File: src/rtl/fetch_unit_pkg.sv
// Shared types and constants for the instruction fetch unit.
package fetch_unit_pkg;

  localparam int unsigned ADDR_W = 16;
  localparam int unsigned DATA_W = 16;

  localparam logic [ADDR_W-1:0] RESET_PC_DEFAULT = 16'h0000;

  // HLT encoding: opcode field [15:14] and function field [7:4].
  localparam logic [1:0] HLT_OP_HI = 2'b11;
  localparam logic [3:0] HLT_OP_FN = 4'b1111;

  typedef enum logic [1:0] {
    ST_REQ    = 2'd0,
    ST_ISSUE  = 2'd1,
    ST_DRAIN  = 2'd2,
    ST_HALTED = 2'd3
  } state_e;

  // True when an instruction word encodes HLT.
  function automatic logic is_hlt(input logic [DATA_W-1:0] word);
    return (word[15:14] == HLT_OP_HI) && (word[7:4] == HLT_OP_FN);
  endfunction

endpackage

File: src/rtl/fetch_unit.sv
// Instruction fetch unit: one outstanding memory read, single-entry command
// register towards decode, branch redirect with drain of in-flight reads.
module fetch_unit
  import fetch_unit_pkg::*;
#(
  parameter logic [ADDR_W-1:0] RESET_PC = RESET_PC_DEFAULT
) (
  input  logic              clk,
  input  logic              rst_n,
  output logic              mem_req,
  output logic [ADDR_W-1:0] mem_addr,
  input  logic              mem_ready,
  input  logic [DATA_W-1:0] mem_rdata,
  output logic [DATA_W-1:0] COMMAND,
  output logic              cmd_valid,
  input  logic              cmd_ready,
  input  logic              PC_load,
  input  logic [ADDR_W-1:0] branch_target,
  output logic [ADDR_W-1:0] pc_out,
  output logic              halted
);

  state_e              state_q, state_d;
  logic [ADDR_W-1:0]   fetch_pc_q, fetch_pc_d;
  logic                mem_req_q, mem_req_d;
  logic [ADDR_W-1:0]   mem_addr_q, mem_addr_d;
  logic [DATA_W-1:0]   command_q, command_d;
  logic [ADDR_W-1:0]   pc_out_q, pc_out_d;
  logic                cmd_valid_q, cmd_valid_d;
  logic                halted_q, halted_d;

  // Next-state and next-output computation.
  always_comb begin
    state_d     = state_q;
    fetch_pc_d  = fetch_pc_q;
    command_d   = command_q;
    pc_out_d    = pc_out_q;
    cmd_valid_d = cmd_valid_q;
    halted_d    = halted_q;
    mem_req_d   = 1'b0;
    mem_addr_d  = mem_addr_q;

    case (state_q)
      ST_REQ: begin
        if (mem_req_q) begin
          if (PC_load) begin
            // Completed data is dropped; an incomplete read must be drained.
            fetch_pc_d = branch_target;
            state_d    = mem_ready ? ST_REQ : ST_DRAIN;
          end else if (mem_ready) begin
            command_d   = mem_rdata;
            pc_out_d    = fetch_pc_q;
            cmd_valid_d = 1'b1;
            fetch_pc_d  = fetch_pc_q + ADDR_W'(1);
            state_d     = ST_ISSUE;
          end
        end else if (PC_load) begin
          // Bubble cycle after reset: nothing outstanding yet.
          fetch_pc_d = branch_target;
        end
      end

      ST_ISSUE: begin
        if (PC_load) begin
          cmd_valid_d = 1'b0;
          fetch_pc_d  = branch_target;
          state_d     = ST_REQ;
        end else if (cmd_ready) begin
          cmd_valid_d = 1'b0;
          if (is_hlt(command_q)) begin
            halted_d = 1'b1;
            state_d  = ST_HALTED;
          end else begin
            state_d = ST_REQ;
          end
        end
      end

      ST_DRAIN: begin
        if (PC_load) begin
          fetch_pc_d = branch_target;
        end
        if (mem_ready) begin
          state_d = ST_REQ;
        end
      end

      ST_HALTED: begin
        cmd_valid_d = 1'b0;
      end

      default: begin
        state_d = ST_REQ;
      end
    endcase

    // Request stays asserted with a held address until the read completes.
    mem_req_d = (state_d == ST_REQ) || (state_d == ST_DRAIN);
    if (state_d == ST_REQ) begin
      mem_addr_d = fetch_pc_d;
    end
  end

  // State and output registers with asynchronous reset.
  always_ff @(posedge clk or negedge rst_n) begin
    if (!rst_n) begin
      state_q     <= ST_REQ;
      fetch_pc_q  <= RESET_PC;
      mem_req_q   <= 1'b0;
      mem_addr_q  <= RESET_PC;
      command_q   <= '0;
      pc_out_q    <= '0;
      cmd_valid_q <= 1'b0;
      halted_q    <= 1'b0;
    end else begin
      state_q     <= state_d;
      fetch_pc_q  <= fetch_pc_d;
      mem_req_q   <= mem_req_d;
      mem_addr_q  <= mem_addr_d;
      command_q   <= command_d;
      pc_out_q    <= pc_out_d;
      cmd_valid_q <= cmd_valid_d;
      halted_q    <= halted_d;
    end
  end

  assign mem_req   = mem_req_q;
  assign mem_addr  = mem_addr_q;
  assign COMMAND   = command_q;
  assign cmd_valid = cmd_valid_q;
  assign pc_out    = pc_out_q;
  assign halted    = halted_q;

endmodule

File: config.mk
export PLATFORM = ihp-sg13g2
export DESIGN_NAME = fetch_unit
export DESIGN_NICKNAME = d
export VERILOG_FILES = /design/src/rtl/fetch_unit_pkg.sv /design/src/rtl/fetch_unit.sv
export SDC_FILE = /design/constraint.sdc
export NUM_CORES = 1
export LEC_CHECK = 0
export BUFFER_PORTS_ARGS = -buffer_cell sg13g2_buf_2
export CAP_MARGIN = 20
export CORE_ASPECT_RATIO = 1.4
export CORE_UTILIZATION = 58
export DETAILED_ROUTE_END_ITERATION = 10
export PLACE_DENSITY = 0.95
export SLEW_MARGIN = 25
export SYNTH_ARGS = -nofsm -noshare
export SYNTH_HDL_FRONTEND = slang
export SYNTH_SLANG_ARGS = --single-unit
File: constraint.sdc
create_clock -name clk -period 1.61 [get_ports clk]
set_input_delay 0.2415 -clock clk [delete_from_list [all_inputs] [get_ports clk]]
set_output_delay 0.2415 -clock clk [all_outputs]
set_load 0.005 [all_outputs]
==> results.tsv, run 1 <==
stage	metric	value	unit
critical_path	reg2reg_from	state_q[0]	
route	wl_per_cell	29.0	µm
floorplanning	nWellTaps	0	
sta	slew_viol_final	0	
floorplanning	rows	31	
sta	tns	0	ps
critical_path	cp.arrival	1700	ps
sta	whs	97.4	ps
floorplanning	initial_core_util	0.605	
floorplanning	fp.dieH	157	µm
sta	fin_crit	1480	ps
sta	fmax	0.674	GHz
floorplanning	num_io_pins	88	
cts	insertion_delay	340	ps
logic_synthesis	syn_nets	348	
route	drcViolationCount	0	
critical_path	crit_required	1830	ps
critical_path	critPathLaunchType	flip-flop	
power_and_ir_drop	p_int	5.20	mW
sta	finalHoldViolations	0	
placement	place_hpwl	9980	µm
power_and_ir_drop	clock_power_share	0.178	
cells_and_area	stdcell_count	442	
critical_path	crit_start	state_q[0]	
global_route	grt_antenna_before_repair	0	
power_and_ir_drop	leakage	227	nW
cts	cts_tree	done	
route	vias	2930	
global_route	gr-usage-all-layers	0.0955	
sta	max_slew_margin	0.868	
cells_and_area	final_layout_size_suffix_gt1_frac	0.271	
global_route	grt_overflow	0	
cells_and_area	final_nets	470	
logic_synthesis	yosysSeqAreaShare	0.552	
floorplanning	die_w	122	µm
route	drt-total-wl	12800	µm
route	dr.first_iter.drc_count	362	
critical_path	crit_type	reg -> reg	
worst_hold_path	hold_start	mem_rdata[14]	
route	first_pass_iters	5	
sta	worst_pin_slew	331	ps
cells_and_area	num_antenna_cells	0	
sta	drv_fanout	1	
route	wl_metal2	7060	µm
logic_synthesis	synth_ff_type	dfrbpq_1	
global_route	grt_pass1_wl	19700	µm
cts	cts_sinks	69	
route	ant_nets	0	
global_route	grt_pass1_vias	2868	
route	wl_metal3	4710	µm
critical_path	cp-end-kind	flip-flop	
sta	fin_skew	8.77	ps
cells_and_area	nFillCells	431	
power_and_ir_drop	pwr_density_cell	942	nW/µm²
outcome	status	finished, violations left	
logic_synthesis	synth-seq-cells	69	
route	route.metal4.wl	1030	µm
power_and_ir_drop	ir_worst_vdd	11.0	mV
power_and_ir_drop	p_sw	1.78	mW
logic_synthesis	synth_area	6120	µm²
floorplanning	fp.dieArea	19100	µm²
outcome	violations	max-fanout violations	
route	vias_per_cell	6.63	
critical_path	worst-path-max-fanout	8	
sta	rsz0062_at_grt	no	
cells_and_area	area_growth	20.9	%
worst_hold_path	hold_path.class	in -> reg	
logic_synthesis	syn_inst	311	
cells_and_area	final_core_util	0.732	
placement	port_buffers	87	
placement	gp_congestion	0.491	
logic_synthesis	synth_cell_type_count	33	
cts	clock_path_buffers	2	
cts	cts_made_buffers	17	
logic_synthesis	yosysWarnings	1	
cts	htree_levels	4	
sta	fin_crit_sh	0.922	
floorplanning	core	10100	µm²
job	drv_cap	0	
sta	setup_viol	0	
power_and_ir_drop	p_total	6.98	mW
power_and_ir_drop	seq_power_share	0.543	
cts	cts_root_buffer	buf_4	
power_and_ir_drop	comb_power_share	0.279	
placement	place_inst	414	
cts	path_clk_slew	30	ps
global_route	grt_max_degree	17	
power_and_ir_drop	p_sw_frac	0.255	
logic_synthesis	syn_area_per_cell	19.7	µm²
## worst paths after layout
path / slack, ps / end / cells past startpoint
hold reg to reg: 280 / pc_out[13] / 2
setup / recovery: 130 / mem_addr[5] / 6
hold / removal: 100 / COMMAND[14] / 2
min in group asynchronous: 120 / COMMAND[9] / 1
setup reg to reg: 130 / mem_addr[5] / 6
max in group asynchronous: 1020 / pc_out[5] / 3
## power by group through the flow
stage	registers [mW]	logic, mW	clock network, mW
finish	3.79	1.95	1.24
global route	3.87	2.13	1.34
detailed placement	3.81	1.93	0
floorplan	3.71	1.21	0
CTS	3.79	1.95	1.26
global placement	3.78	1.86	0
## Yosys cell counts, drive strengths merged, types with 4 or more instances
master,n,area share
dfrbpq,69,0.55
mux2,42,0.12
nand2,24,0.028
o21ai,21,0.031
nor2,20,0.025
buf,16,0.033
inv,14,0.013
nand3,14,0.021
nand4,12,0.021
nand2b,11,0.018
nor3,10,0.020
a221oi,9,0.021
a21oi,7,0.010
and2,7,0.010
a21o,6,0.012
nor4,5,0.011
and4,4,0.0095
xnor2,4,0.0095
## placed cells by master, fill, tap and decap left out, drive strengths merged
master  Yosys  final
nand2b     11     11
a22oi       3      3
a21o        6      6
nor2b       3      3
nand2      24     24
buf        16    136
nand3      14     14
xnor2       4      4
nor4        5      5
a21oi       7      7
nor2       20     20
dfrbpq     69     69
nor3       10     10
or3         3      3
a221oi      9      9
o21ai      21     21
nand4      12     12
and2        7      7
mux2       42     42
or2         2      2
nand3b      3      3
and3        2      2
and4        4      4
inv        14     25
## state kept, by name, summed over array words and instances, names as in the netlist
| signal | flops |
|---|---|
| state_q | 2 |
| halted | 1 |
| COMMAND | 16 |
| fetch_pc_q | 16 |
| mem_req | 1 |
| cmd_valid | 1 |
| mem_addr | 16 |
| pc_out | 16 |
## kinds of logic (layout without fill, tap and decap cells)
kind of cell | after synthesis | in the layout | synth area share
AO/OA/AOI/OAI | 46 | 46 | 0.0806
AND/OR/NAND/NOR | 120 | 120 | 0.188
XOR/XNOR | 4 | 4 | 0.00948
flip-flops | 69 | 69 | 0.552
buffers and inverters | 30 | 161 | 0.0456
multiplexers | 42 | 42 | 0.125
## worst max-delay path: stages (launching register included)
cell	delay [ps]
dfrbpq_1	240
buf_1	170
nor3_2	190
nand2_1	180
nand4_1	150
buf_1	230
mux2_1	210
## area by class of cell
| cell class | instances | area [µm²] | area share |
|---|---|---|---|
| Timing Repair Buffer | 119 | 1030 | 0.139 |
| Multi-Input combinational cell | 212 | 2470 | 0.333 |
| Sequential cell | 69 | 3380 | 0.456 |
| Inverter | 14 | 78.0 | 0.0105 |
| Clock inverter | 11 | 59.9 | 0.00808 |
| Clock buffer | 17 | 392 | 0.0529 |
## timing repair
action                                  4_1_cts  5_1_grt
gates resized for setup                       0        2
hold buffers                                  0        0
endpoints found under the setup margin        0        6
setup buffers                                 0        0
## stage by stage
| stage | instance area (µm²) | setup WS, ps |
|---|---|---|
| final | 7410 | 125 |
| after global routing | 7410 | 11.5 |
| after CTS | 7400 | 104 |
| after detailed placement | 6950 | 83.2 |
| after global placement | 6950 | 142 |
| after floorplan | 6120 | 518 |
## layer usage
layer   share of wire  global-route usage  vias up
Metal5         0.0027                   0        -
Metal4          0.080             0.00557        4
Metal3           0.37               0.124      195
Metal2           0.55               0.268     1302
Metal1              -                   -     1429
Power figures use the tool's default switching activity.
==> run 2: changes to the inputs <==
--- a/config.mk
+++ b/config.mk
@@ -8,6 +8,7 @@
 export BUFFER_PORTS_ARGS = -buffer_cell sg13g2_buf_2
 export CAP_MARGIN = 20
 export CORE_ASPECT_RATIO = 1.4
+export CORE_MARGIN = 22
 export CORE_UTILIZATION = 58
 export DETAILED_ROUTE_END_ITERATION = 10
 export PLACE_DENSITY = 0.95
==> run 2 against run 1 <==
Against the previous run:
- the flow still finishes with violations (max-fanout violations)
- first-iteration DRC count fell by 18%
- via count fell by 0.96%
- combinational power barely moved
- power rose by 0.12%
- setup slack improved by 110 ps
- critical path type unchanged
- largest power group unchanged
==> results.tsv, run 2 (synthesized netlist as in run 1, its figures left out) <==
stage	metric	value	unit	change
floorplanning	core	10100	µm²	unchanged
floorplanning	die_w	131	µm	+7.4%
placement	gp_congestion	0.511		+4.2%
cts	insertion_delay	340	ps	about the same
job	drv_cap	0		unchanged
placement	place_inst	421		+1.7%
route	ant_nets	0		unchanged
critical_path	crit_required	1830	ps	about the same
global_route	grt_pass1_vias	2923		+1.9%
placement	place_ws	218	ps	+135 ps
global_route	grt_pass1_wl	19900	µm	+0.84%
global_route	grt_overflow	0		unchanged
critical_path	cp-end-kind	flip-flop		
worst_hold_path	worstHoldPathCells	2		unchanged
critical_path	worst-path-max-fanout	8		unchanged
power_and_ir_drop	ir_worst_vdd	7.80	mV	-29%
sta	tns	0	ps	unchanged
global_route	grt_max_degree	17		unchanged
floorplanning	fp.dieArea	21700	µm²	+14%
cts	ctsHoldBuffers	0		unchanged
sta	worst_pin_slew	243	ps	-87.9 ps
global_route	gr-usage-all-layers	0.0849		-0.0107
cts	cts_resized	0		unchanged
route	wl_metal2	7410	µm	+4.9%
placement	place_hpwl	10600	µm	+6.0%
floorplanning	num_io_pins	88		unchanged
cts	cts_root_buffer	buf_4		
critical_path	r2r_cells	6		unchanged
worst_hold_path	hold_path.class	in -> reg		
sta	fin_skew	5.48	ps	-3.29 ps
sta	setup_viol	0		unchanged
cts	post-cts-setup-buffers	0		unchanged
cts	cts_tree	done		
critical_path	crit_type	reg -> reg		
sta	max_slew_margin	0.903		+0.0350
cells_and_area	area_growth	21.6	%	
outcome	violations	max-fanout violations		
sta	rsz0062_at_grt	no		
critical_path	critPathLaunchType	flip-flop		
cells_and_area	final_layout_size_suffix_gt1_frac	0.258		-0.0131
sta	slew_viol_final	0		unchanged
floorplanning	initial_core_util	0.605		unchanged
floorplanning	fp.dieH	166	µm	+5.7%
sta	fmax	0.725	GHz	+7.6%
route	route.metal4.wl	995	µm	-3.0%
cells_and_area	num_antenna_cells	0		unchanged
sta	fin_crit	1380	ps	-105 ps
route	drcViolationCount	0		unchanged
route	dr.first_iter.drc_count	297		-18%
sta	drv_fanout	1		unchanged
cells_and_area	layout_common_cells	buf_2 (88), dfrbpq_1 (69), mux2_1 (41)		
route	drt-total-wl	13100	µm	+2.4%
route	vias_per_cell	6.46		-2.5%
route	vias	2902		-0.96%
route	first_pass_iters	4		-1
sta	finalHoldViolations	0		unchanged
power_and_ir_drop	pwr_density_cell	938	nW/µm²	-0.44%
global_route	grt_antenna_before_repair	0		unchanged
cells_and_area	final_nets	477		+1.5%
sta	fin_crit_sh	0.857		-0.0653
sta	fin_ws	230	ps	+105 ps
cts	cts_sinks	69		unchanged
cts	path_clk_slew	30	ps	about the same
floorplanning	nWellTaps	0		unchanged
route	wl_metal3	4740	µm	+0.62%
placement	dpl-instance-area	7000	µm²	+0.68%
floorplanning	rows	31		unchanged
placement	port_buffers	87		unchanged
cells_and_area	stdcell_count	449		+1.6%
cells_and_area	stdcell_area	7450	µm²	+0.56%
cts	htree_levels	4		unchanged
cts	clock_path_buffers	2		unchanged
cells_and_area	mostFrequentLayoutCell	buf_2		
power_and_ir_drop	leakage	224	nW	-1.2%
outcome	status	finished, violations left		
route	wl_per_cell	29.3	µm	+0.80%
critical_path	cp.arrival	1600	ps	-100 ps
cts	cts_made_buffers	17		unchanged
[run 2: cell types whose count changed in the layout (fill, tap and decap cells not counted)]
cell,before,now
nand2_2,1,0
nand2_1,23,24
buf_2,91,88
buf_1,28,38
[run 2: layer usage]
layer   share of wire  global-route usage  vias to the layer above
Metal1              -                   -                     1438
Metal4          0.076             0.00446                        0
Metal5              0                   0                        -
Metal3           0.36               0.108                      155
Metal2           0.56               0.248                     1309
[run 2: cell type report]
type                    instances  area [µm²]
clock buffers                  17         392
clock inverters                11        59.9
multi-input cells             212        2460
fillers                       432        2680
repair buffers                126        1070
inverters                      14        78.0
flip-flops and latches         69        3380
[run 2: final timing paths]
path / start / endpoint / slack (ps)
max: fetch_pc_q[1] / mem_addr[11] / 230
min: mem_rdata[6] / COMMAND[6] / 100
max reg2reg: fetch_pc_q[1] / mem_addr[11] / 230
min reg2reg: pc_out[10] / pc_out[10] / 280
max in group asynchronous: rst_n / pc_out[5] / 1020
min in group asynchronous: rst_n / COMMAND[5] / 120
[run 2: power by group]
group	switching [mW]	internal, mW
registers	0.382	3.41
clock network	0.471	0.769
logic	0.935	1.02
total	1.79	5.20
[run 2: metrics by stage]
| stage | util | power (mW) | hold WS, ps |
|---|---|---|---|
| after floorplan | - | 4.92 | 270 |
| final | 0.736 | 6.99 | 99.8 |
| after CTS | 0.736 | 7.03 | 89.1 |
| after detailed placement | 0.691 | 5.77 | 275 |
| after global placement | 0.691 | 5.67 | 270 |
| after global routing | 0.736 | 7.32 | 73.0 |
[run 2: critical path, stage by stage, from the launching register on]
cell and delay [ps]:
dfrbpq_1 240, nand4_1 170, buf_1 180, nor4_1 270
a221oi_1 160, nor3_2 120, mux2_1 120
==> run 3: changes to the inputs <==
--- a/config.mk
+++ b/config.mk
@@ -10,6 +10,7 @@
 export CORE_ASPECT_RATIO = 1.4
 export CORE_MARGIN = 22
 export CORE_UTILIZATION = 58
+export CTS_CLUSTER_SIZE = 4
 export DETAILED_ROUTE_END_ITERATION = 10
 export PLACE_DENSITY = 0.95
 export SLEW_MARGIN = 25
==> constraint.sdc (replaced) <==
create_clock -name clk -period 1.61 [get_ports clk]
set_input_delay 0.0805 -clock clk [delete_from_list [all_inputs] [get_ports clk]]
set_output_delay 0.0805 -clock clk [all_outputs]
set_load 0.005 [all_outputs]
==> run 3 against run 2 <==
Against the previous run:
- the run still ends with max-fanout violations unresolved
- final area rose by 4.4%
- flip-flop and latch count did not move
- wire length rose by 15%
- clock skew is 2.0 ps lower
- die area unchanged
==> results.tsv, run 3 (synthesized netlist as in run 1, its figures left out) <==
stage	metric	value	unit	change
outcome	status	finished, violations left		
outcome	violations	max-fanout violations		
sta	drv_fanout	1		unchanged
worst_hold_path	hold_end	fetch_pc_q[2]		
route	drt-total-wl	15200	µm	+15%
cells_and_area	layout_common_cells	buf_2 (90), dfrbpq_1 (69), mux2_1 (41)		
sta	fin_crit_sh	0.921		+0.0638
critical_path	critPathLaunchType	flip-flop		
critical_path	r2r_slack	130	ps	-100 ps
sta	max_slew_margin	0.883		-0.0203
cells_and_area	mostFrequentLayoutCell	buf_2		
power_and_ir_drop	ir_worst_vdd	10.2	mV	+31%
worst_hold_path	hold_start	branch_target[2]		
critical_path	cp.arrival	1700	ps	+100 ps
route	first_pass_iters	4		unchanged
global_route	grt_pass1_wl	22300	µm	+12%
sta	finalHoldViolations	0		unchanged
critical_path	worst-path-max-fanout	8		unchanged
route	ant_nets	0		unchanged
sta	fmax	0.675	GHz	-6.9%
power_and_ir_drop	pwr_density_cell	918	nW/µm²	-2.2%
route	wl_per_cell	32.5	µm	+11%
sta	worst_pin_slew	294	ps	+50.8 ps
cells_and_area	final_layout_size_suffix_gt1_frac	0.253		-0.00513
floorplanning	die_w	131	µm	unchanged
worst_hold_path	worstHoldPathCells	3		+1
critical_path	r2r_cells	6		unchanged
cells_and_area	area_growth	27.0	%	
global_route	grt_pass1_vias	2979		+1.9%
floorplanning	nWellTaps	0		unchanged
floorplanning	core	10100	µm²	unchanged
critical_path	crit_required	1820	ps	about the same
critical_path	r2r_end	mem_addr[7]		
route	vias_per_cell	6.93		+7.2%
global_route	grt_overflow	0		unchanged
cts	cts_sinks	69		unchanged
floorplanning	fp.dieH	166	µm	unchanged
sta	setup_viol	0		unchanged
critical_path	cp-end-kind	flip-flop		
worst_hold_path	hold_path.class	in -> reg		
cts	insertion_delay	330	ps	about the same
placement	port_buffers	87		unchanged
sta	tns	0	ps	unchanged
cts	clock_path_buffers	2		unchanged
placement	gp_congestion	0.509		-0.37%
cts	cts_made_buffers	17		unchanged
cells_and_area	num_antenna_cells	0		unchanged
global_route	metal3_usage	0.111		+0.00258
route	dr.first_iter.drc_count	414		+39%
floorplanning	num_io_pins	88		unchanged
cts	cts_root_buffer	buf_4		
job	drv_cap	0		unchanged
sta	slew_viol_final	0		unchanged
cells_and_area	final_nets	494		+3.6%
route	vias	3230		+11%
route	drcViolationCount	0		unchanged
global_route	grt_use_metal4	0.00691		+0.00245
global_route	gr-usage-all-layers	0.0959		+0.0111
global_route	use_metal2	0.295		+0.0464
critical_path	crit_type	reg -> reg		
global_route	grt-busiest-layer	Metal2		
power_and_ir_drop	p_total	7.13	mW	+2.1%
sta	rsz0062_at_grt	no		
sta	fin_skew	3.47	ps	-2.01 ps
floorplanning	fp.dieArea	21700	µm²	unchanged
power_and_ir_drop	leakage	218	nW	-2.6%
floorplanning	rows	31		unchanged
placement	place_hpwl	11300	µm	+6.4%
cts	path_clk_slew	30	ps	about the same
global_route	grt_max_degree	17		unchanged
global_route	grt_antenna_before_repair	0		unchanged
cts	cts_resized	0		unchanged
critical_path	reg2reg_from	mem_req		
floorplanning	initial_core_util	0.605		unchanged
sta	fin_crit	1480	ps	+103 ps
cts	htree_levels	4		unchanged
cts	cts_tree	done		
==> run 3: cell count changes in the layout (fill, tap and decap cells not counted) <==
cell           before  now
dlygate4sd3_1       0   22
buf_1              38   31
buf_2              88   90
==> run 3: repair_timing <==
item,in CTS,in global routing
hold buffers,21,1
endpoints found under the hold margin,24,1
setup buffers,0,0
==> run 3: worst max-delay path by stage <==
| stage | from | to | slack, ps | cells past startpoint |
|---|---|---|---|---|
| after floorplan | fetch_pc_q[1] | mem_addr[15] | 520 | 6 |
| after global placement | state_q[0] | mem_addr[3] | 340 | 7 |
| after detailed placement | state_q[0] | mem_addr[6] | 260 | 7 |
| after CTS | state_q[0] | mem_addr[5] | 220 | 7 |
| after global routing | state_q[0] | mem_addr[6] | 70 | 7 |
| final | mem_req | mem_addr[7] | 130 | 6 |
==> run 3: power breakdown <==
group	internal, mW	switching [mW]
Sequential	3.41	0.407
Clock	0.769	0.484
Combinational	1.05	1.01
Total	5.23	1.90
==> run 3: layout make-up <==
cell class | count | area (µm²)
timing repair buffer | 143 | 1400
inverter | 14 | 78.0
fill | 373 | 2350
sequential | 69 | 3380
clock buffer | 17 | 392
multi-input combinational | 212 | 2460
clock inverter | 11 | 59.9
==> run 3: worst max-delay path: stages, from the launching register on <==
cell and delay [ps]:
dfrbpq_1 290, buf_1 210, nand2b_2 200, nor4_1 270, mux2_1 180, mux2_1 110
mux2_1 100
==> run 3: layer usage <==
metal / wire (µm) / vias up
Metal1: - / 1472
Metal2: 8200 / 1494
Metal3: 5200 / 262
Metal4: 1750 / 2
Metal5: 6 / -
==> run 3: per-stage QoR <==
| step | std cells | utilization | instance area [µm²] | worst slack [ps] | hold slack [ps] |
|---|---|---|---|---|---|
| 4_1_cts | 465 | 0.766 | 7760 | 218 | 0.773 |
| 5_1_grt | 466 | 0.768 | 7770 | 71.3 | 17.8 |
| 3_5_place_dp | 416 | 0.688 | 6960 | 262 | 274 |
| 3_3_place_gp | 416 | 0.688 | 6960 | 341 | 272 |
| 6_report | 466 | 0.768 | 7770 | 128 | 17.6 |
| 2_1_floorplan | 311 | - | 6120 | 518 | 178 |
